$ cat src/rtl/rf_write_scheduler.sv
// Arbitrates the single register-file write port between WB (priority) and a one-entry MD result buffer,
// tracks outstanding MD destinations in a scoreboard, and raises decode/starvation stalls.
module rf_write_scheduler #(
  parameter int unsigned STARVE_LIMIT = 8,
  parameter int unsigned CNT_W        = 4
) (
  input  logic        clk,
  input  logic        rst_n,
  input  logic        wb_we,
  input  logic [4:0]  wb_wn,
  input  logic [31:0] wb_d,
  input  logic        md_valid,
  output logic        md_ready,
  input  logic [4:0]  md_wn,
  input  logic [31:0] md_d,
  input  logic        iss_valid,
  input  logic [4:0]  iss_wn,
  input  logic        dec_valid,
  input  logic [4:0]  dec_rs,
  input  logic [4:0]  dec_rt,
  input  logic [4:0]  dec_rd,
  output logic        rf_we,
  output logic [4:0]  rf_wn,
  output logic [31:0] rf_d,
  output logic        hazard_stall,
  output logic        starve_stall,
  output logic [31:0] busy_vec
);

  localparam logic [CNT_W-1:0] LIMIT = CNT_W'(STARVE_LIMIT);

  logic              buf_valid_q, buf_valid_d;
  logic [4:0]        buf_wn_q, buf_wn_d;
  logic [31:0]       buf_d_q, buf_d_d;
  logic [31:0]       busy_q, busy_d;
  logic [CNT_W-1:0]  cnt_q, cnt_d;
  logic              starve_q, starve_d;

  logic wb_win, drain, buf_free, accept;

  assign md_ready = ~buf_valid_q;
  assign accept   = md_valid & ~buf_valid_q;
  assign wb_win   = wb_we & (wb_wn != 5'd0);
  assign drain    = buf_valid_q & ~wb_win & (buf_wn_q != 5'd0);
  // An r0-targeted result is dropped without ever using the port.
  assign buf_free = buf_valid_q & (drain | (buf_wn_q == 5'd0));

  always_comb begin
    rf_we = 1'b0;
    rf_wn = 5'd0;
    rf_d  = 32'd0;
    if (wb_win) begin
      rf_we = 1'b1;
      rf_wn = wb_wn;
      rf_d  = wb_d;
    end else if (drain) begin
      rf_we = 1'b1;
      rf_wn = buf_wn_q;
      rf_d  = buf_d_q;
    end
  end

  always_comb begin
    buf_valid_d = buf_valid_q;
    buf_wn_d    = buf_wn_q;
    buf_d_d     = buf_d_q;
    if (buf_free) buf_valid_d = 1'b0;
    if (accept) begin
      buf_valid_d = 1'b1;
      buf_wn_d    = md_wn;
      buf_d_d     = md_d;
    end
  end

  // Clear before set so an issue to the draining register keeps it busy.
  always_comb begin
    busy_d = busy_q;
    if (drain) busy_d[buf_wn_q] = 1'b0;
    if (iss_valid && (iss_wn != 5'd0)) busy_d[iss_wn] = 1'b1;
    busy_d[0] = 1'b0;
  end

  always_comb begin
    cnt_d = cnt_q;
    if (!buf_valid_q || buf_free) begin
      cnt_d = '0;
    end else if (cnt_q < LIMIT) begin
      cnt_d = cnt_q + CNT_W'(1);
    end
    starve_d = (cnt_d >= LIMIT) & buf_valid_q & ~drain;
  end

  always_ff @(posedge clk or negedge rst_n) begin
    if (!rst_n) begin
      buf_valid_q <= 1'b0;
      buf_wn_q    <= 5'd0;
      buf_d_q     <= 32'd0;
      busy_q      <= 32'd0;
      cnt_q       <= '0;
      starve_q    <= 1'b0;
    end else begin
      buf_valid_q <= buf_valid_d;
      buf_wn_q    <= buf_wn_d;
      buf_d_q     <= buf_d_d;
      busy_q      <= busy_d;
      cnt_q       <= cnt_d;
      starve_q    <= starve_d;
    end
  end

  assign starve_stall = starve_q;
  assign busy_vec     = busy_q;
  assign hazard_stall = starve_q | (dec_valid & (((dec_rs != 5'd0) & busy_q[dec_rs]) |
                                                 ((dec_rt != 5'd0) & busy_q[dec_rt]) |
                                                 ((dec_rd != 5'd0) & busy_q[dec_rd])));

endmodule

$ cat config.mk
export PLATFORM = asap7
export DESIGN_NAME = rf_write_scheduler
export DESIGN_NICKNAME = d
export VERILOG_FILES = /design/src/rtl/rf_write_scheduler.sv
export SDC_FILE = /design/constraint.sdc
export NUM_CORES = 1
export LEC_CHECK = 0
export BUFFER_PORTS_ARGS = -buffer_cell BUFx4_ASAP7_75t_R
export CORE_UTILIZATION = 40
export CORNER = BC
export DETAILED_ROUTE_END_ITERATION = 16
export GPL_TIMING_DRIVEN = 1
export PLACE_DENSITY = 0.75
export SETUP_SLACK_MARGIN = 5.0
export SLEW_MARGIN = 0
export SYNTH_ARGS = -nofsm -noshare
export SYNTH_HDL_FRONTEND = slang
export SYNTH_SLANG_ARGS = --single-unit
$ cat constraint.sdc
# times in ps, capacitances in fF
create_clock -name clk -period 240 [get_ports clk]
set_input_delay 48 -clock clk [delete_from_list [all_inputs] [get_ports clk]]
set_output_delay 48 -clock clk [all_outputs]
set_load 2 [all_outputs]
After elaboration in Yosys (flattened, before gate mapping)
Cells that the tools add are included.
{"block": "classes", "magnitude_cmp": 9, "add_sub_neg": 1, "muxes": 22, "reduce_logical": 13, "bitwise": 21}
{"op": "$mux W32", "n": 4}
{"op": "$and A32 B32 Y32", "n": 1}
{"op": "$not A32 Y32", "n": 1}
{"op": "$or A32 B32 Y32", "n": 1}
{"op": "$lt A5 B6 Y1 const B", "n": 5}
{"op": "$reduce_bool A5 Y1", "n": 6}
{"op": "$bmux W1 S5", "n": 3}
{"op": "$and A1 B1 Y1", "n": 11}
{"op": "$demux W1 S5", "n": 2}
{"op": "$ge A5 B1 Y1 const B", "n": 2}
{"op": "$mux W5", "n": 2}
{"op": "$mux W1", "n": 9}
{"op": "$mux W4", "n": 2}
{"op": "$logic_not A5 Y1", "n": 1}
{"op": "$add A4 B1 Y4 const B", "n": 1}
{"op": "$ge A4 B4 Y1 const B", "n": 1}
{"op": "$lt A4 B4 Y1 const B", "n": 1}
{"op": "$or A1 B1 Y1", "n": 4}
{"op": "$logic_and A1 B1 Y1", "n": 3}
{"op": "$not A1 Y1", "n": 3}
{"op": "$reduce_bool A2 Y1", "n": 1}
{"op": "$logic_not A1 Y1", "n": 1}
{"op": "$logic_or A1 B1 Y1", "n": 1}
{"block": "totals", "ff_bits": 74, "in_bits": 100, "out_inout_bits": 73}

Longest topological paths before layout
{"block": "logic_depth", "word_depth": 12, "mapped_depth": 9}

Worst setup path before layout
No wires, ideal clock.
{"block": "synth_path", "path_type": "input -> output", "from": "in dec_rs[0]", "to": "out hazard_stall", "setup_slack_ps": -5.7, "arrival_time_ps": 197.7, "stages": 9, "n_path_buf": 2, "path_cell_list": "BUFx6f -> BUFx12f -> NAND2x1 -> OA211x2 -> OR3x1 -> AND3x1 -> OR3x1 -> AO221x1 -> OA22x2"}
{"block": "synth_via", "elab_chain_len": 7, "elab_cells_between_ends": 8, "classes_between": "2 x mux; 5 x bitwise; 1 x reduce/logical"}
{"item": "start, declared", "line": "19", "source": "input logic [4:0] dec_rs,"}
{"item": "$bmux W1 S5", "line": "113", "source": "assign hazard_stall = starve_q | (dec_valid & (((dec_rs != 5'd0) & busy_q[dec_rs]) |"}
{"item": "$mux W1 (implied by the code)", "line": "113"}
{"item": "$and A1 B1 Y1 *", "line": "113"}
{"item": "$or A1 B1 Y1 *", "line": "113"}
{"item": "$or A1 B1 Y1 *", "line": "114", "source": "((dec_rt != 5'd0) & busy_q[dec_rt]) |"}
{"item": "$and A1 B1 Y1 *", "line": "113"}
{"item": "$or A1 B1 Y1 *", "line": "113"}
{"item": "end, declared", "line": "25", "source": "output logic hazard_stall,"}
Mark *: on every way between the ends. The rest lies on a longest branch, timed or not. The select of a mux whose other input is x is not followed.

Worst setup path in the final report
{"block": "layout_path", "from": "reg busy_q[15] (netlist: busy_vec[15])", "to": "out hazard_stall"}
{"block": "layout_via", "elab_chain_len": 7, "elab_cells_between_ends": 13, "classes_between": "6 x mux; 7 x bitwise"}
{"item": "start, declared", "line": "35", "source": "logic [31:0] busy_q, busy_d;"}
{"item": "start signal, assigned", "line": "105", "source": "busy_q <= busy_d;"}
{"item": "$bmux W1 S5, on equally long branches", "line": "113, 114"}
{"item": "$mux W1, on equally long branches", "line": "113, 114"}
{"item": "$and A1 B1 Y1, on equally long branches", "line": "113, 114"}
{"item": "$or A1 B1 Y1", "line": "113"}
{"item": "$or A1 B1 Y1 *", "line": "114"}
{"item": "$and A1 B1 Y1 *", "line": "113"}
{"item": "$or A1 B1 Y1 *", "line": "113"}
Marked as above.

==> run summary <==
worst skew pair latency: 46 ps
critical path fanouts, max: 4
Synth Area per Inst: 0.1263 um2
DRT Wirelength: 1.990 mm
vias per cell: 6.868
RR Endpoint: busy_vec[25]
TritonCTS clock tree: done
Synth Register Bits: 73
DR vias: 6,415
Final setup viols: 36
WP data required: 192 ps
Max-Cap Viols: 0
Ys Warns: 1
antenna-violating nets left: 0
M4 wire len: 337 um
Syn Inst Count: 555
achievable frequency: 3.371 GHz
DR iter-0 viols: 201
DP HPWL: 1.561 mm
Worst EP arrival: 249 ps
Inserted Clock Buffers: 9
failing checks: negative setup slack
WHS: 18.91 ps
setup tns final: -606.9 ps
ANT cells: 0
crit-path max cell delay: 60 ps
Die W: 15.24 um
critical path depth: 8
Initial Utilization: 41.05%
Buffers on Ports: 171
Final period util: 123.6%
Final Max Tran Viols: 0
Async S/R FF share, synth: 100.0%
htree depth: 3
# rows: 48
num ports: 173
Avg WL per Cell: 2.131 um
Worst Tran Pin Value: 148.7 ps
Area Overhead vs Synth: 42.89%
CP max stage cell: DFFASRHQNx1
CP Launch Type: flop
design area: 100.2 um2
worst reg-to-reg setup slack: 33 ps
number of clock sinks: 73
final setup margin: -56.66 ps
crit-path leading delay family: compound AO/OA/AOI/OAI gates
unrepaired setup endpoints after global routing: yes
Core Area: 170.8 um2
Max VDD drop: 5.009 mV
wl on M2: 672 um
most common cell after layout, fill and taps aside: BUFx4
Top FF cell, synth: DFFASRHQNx1
commonest cells after routing, fill and taps aside: 145 x BUFx4, 88 x INVx1, 73 x DFFASRHQNx1, 73 x TIEHIx1, 69 x AO21x1
reg2reg start: buf_wn_q[2]
wire length of the first global-routing pass: 3.055 mm
worst min-delay path class: input pin to async pin
Pre-antenna DRT Iters: 6
Clock Skew: 2.078 ps
worst path cell trace: NAND2x1 -> OA211x2 -> OA21x2 -> OR4x1 -> OA21x2 -> AO221x1 -> OA22x2 -> BUFx6f
Max Root-Sink Buffers: 2
Final Hold Fails: 0
critical path type: flop to primary output
M3 routed WL: 934 um
fin crit period: 296.7 ps
GP Congestion: 0.5823
residual DRC count: 0
worst path buffer plus inverter count: 1
Die Area: 232.2 um2
Max-slew headroom: 53.53%
status: finished, violations left
number of global-route vias before repair: 6,047
pwr dens: 24,560 nW/um2
Die Span Y: 15.24 um
Synth cell types: 29
share of cells above drive strength 1: 40.81%
All-Layer GR Usage: 10.40%
Mapped Area: 70.10 um2
Worst-path clk slew: 16 ps
worst reg2reg path depth: 6
gr ovfl total: 0
Placed Area: 95.31 um2
sequential area share after synthesis: 39.48%
# nets final: 936
CP Capture Type: primary output
Leakage: 0.05773 uW
CP dominant cell by count: OA21x2
clk root buf: BUFx4
largest net degree at the start of global routing: 74
==> state kept, by name, summed over array words and instances, names as in the netlist <==
register	cells
buf_d_q	32
buf_valid_q	1
busy_vec	31
cnt_q	4
buf_wn_q	5
==> power breakdown <==
part,internal [uW],switching (uW),total (uW)
combinational,757,601,1360
clock,147,147,293
sequential,667,143,809
total,1570,890,2460
==> cells in the mapped netlist (5+ instances only) <==
library cell  count  area [um2]
INVx1            89       3.893
DFFASRHQNx1      73       27.67
AO21x1           69       6.036
AND3x1           57       4.986
NAND2x1          51       4.461
OA211x2          40       4.666
AO22x1           37       4.855
OR3x1            36       3.149
OAI21x1          28       3.266
BUFx2            25       1.823
OA21x2            9      0.9185
NOR2x1            6      0.5249
OR2x2             5      0.4374
==> worst max path at each step <==
stage | startpoint | endpoint | slack (ps)
after CTS | busy_vec[15] | hazard_stall | -59
after global placement | dec_rt[0] | hazard_stall | -38
after floorplan | dec_rs[0] | hazard_stall | -3
final | busy_vec[15] | hazard_stall | -57
after global routing | busy_vec[15] | hazard_stall | -64
after detailed placement | dec_rt[0] | hazard_stall | -38
==> timing repair <==
action / 4_1_cts / 5_1_grt
endpoints found under the hold margin: 0 / 0
gates resized for setup: 102 / 12
pin swaps: 36 / 13
gates cloned: 3 / 1
hold buffers: 0 / 0
setup buffers: 7 / 3
setup endpoints to repair: 39 / 38
==> final cells by class <==
class,instances,area [um2]
fill,849,70.60
multi-input combinational,359,36.49
sequential,73,27.67
timing repair buffer,230,24.58
inverter,89,3.907
tie,74,3.237
tap,96,2.799
clock buffer,13,1.473
==> per-layer routing <==
metal / vias up / track usage [%] / part of all wire [%]
M7: - / 0 / 0
M6: 0 / 0 / 0
M5: 0 / 2.449 / 2.4
M4: 58 / 6.561 / 17
M3: 531 / 20.27 / 47
M2: 3407 / 21.80 / 34
M1: 2419 / - / -
==> logic make-up after synthesis <==
logic type / synth area share (%)
and+or+nand+nor: 20.88
AOI/OAI and AO/OA: 29.66
xor gates and xnor gates: 0.4576
DFF: 39.48
other: 0.1248
buffers and inverters: 9.401
==> metrics by stage <==
step	total power, uW	instances	util [%]	setup WS (ps)
2_1_floorplan	1557	627	-	-2.968
5_1_grt	2537	934	58.66	-63.54
4_1_cts	2439	931	58.38	-59.25
3_5_place_dp	2073	908	55.81	-37.96
3_3_place_gp	2050	908	55.81	-37.67
6_report	2460	934	58.66	-56.66
Note: power is estimated with default switching activity, not from simulation.
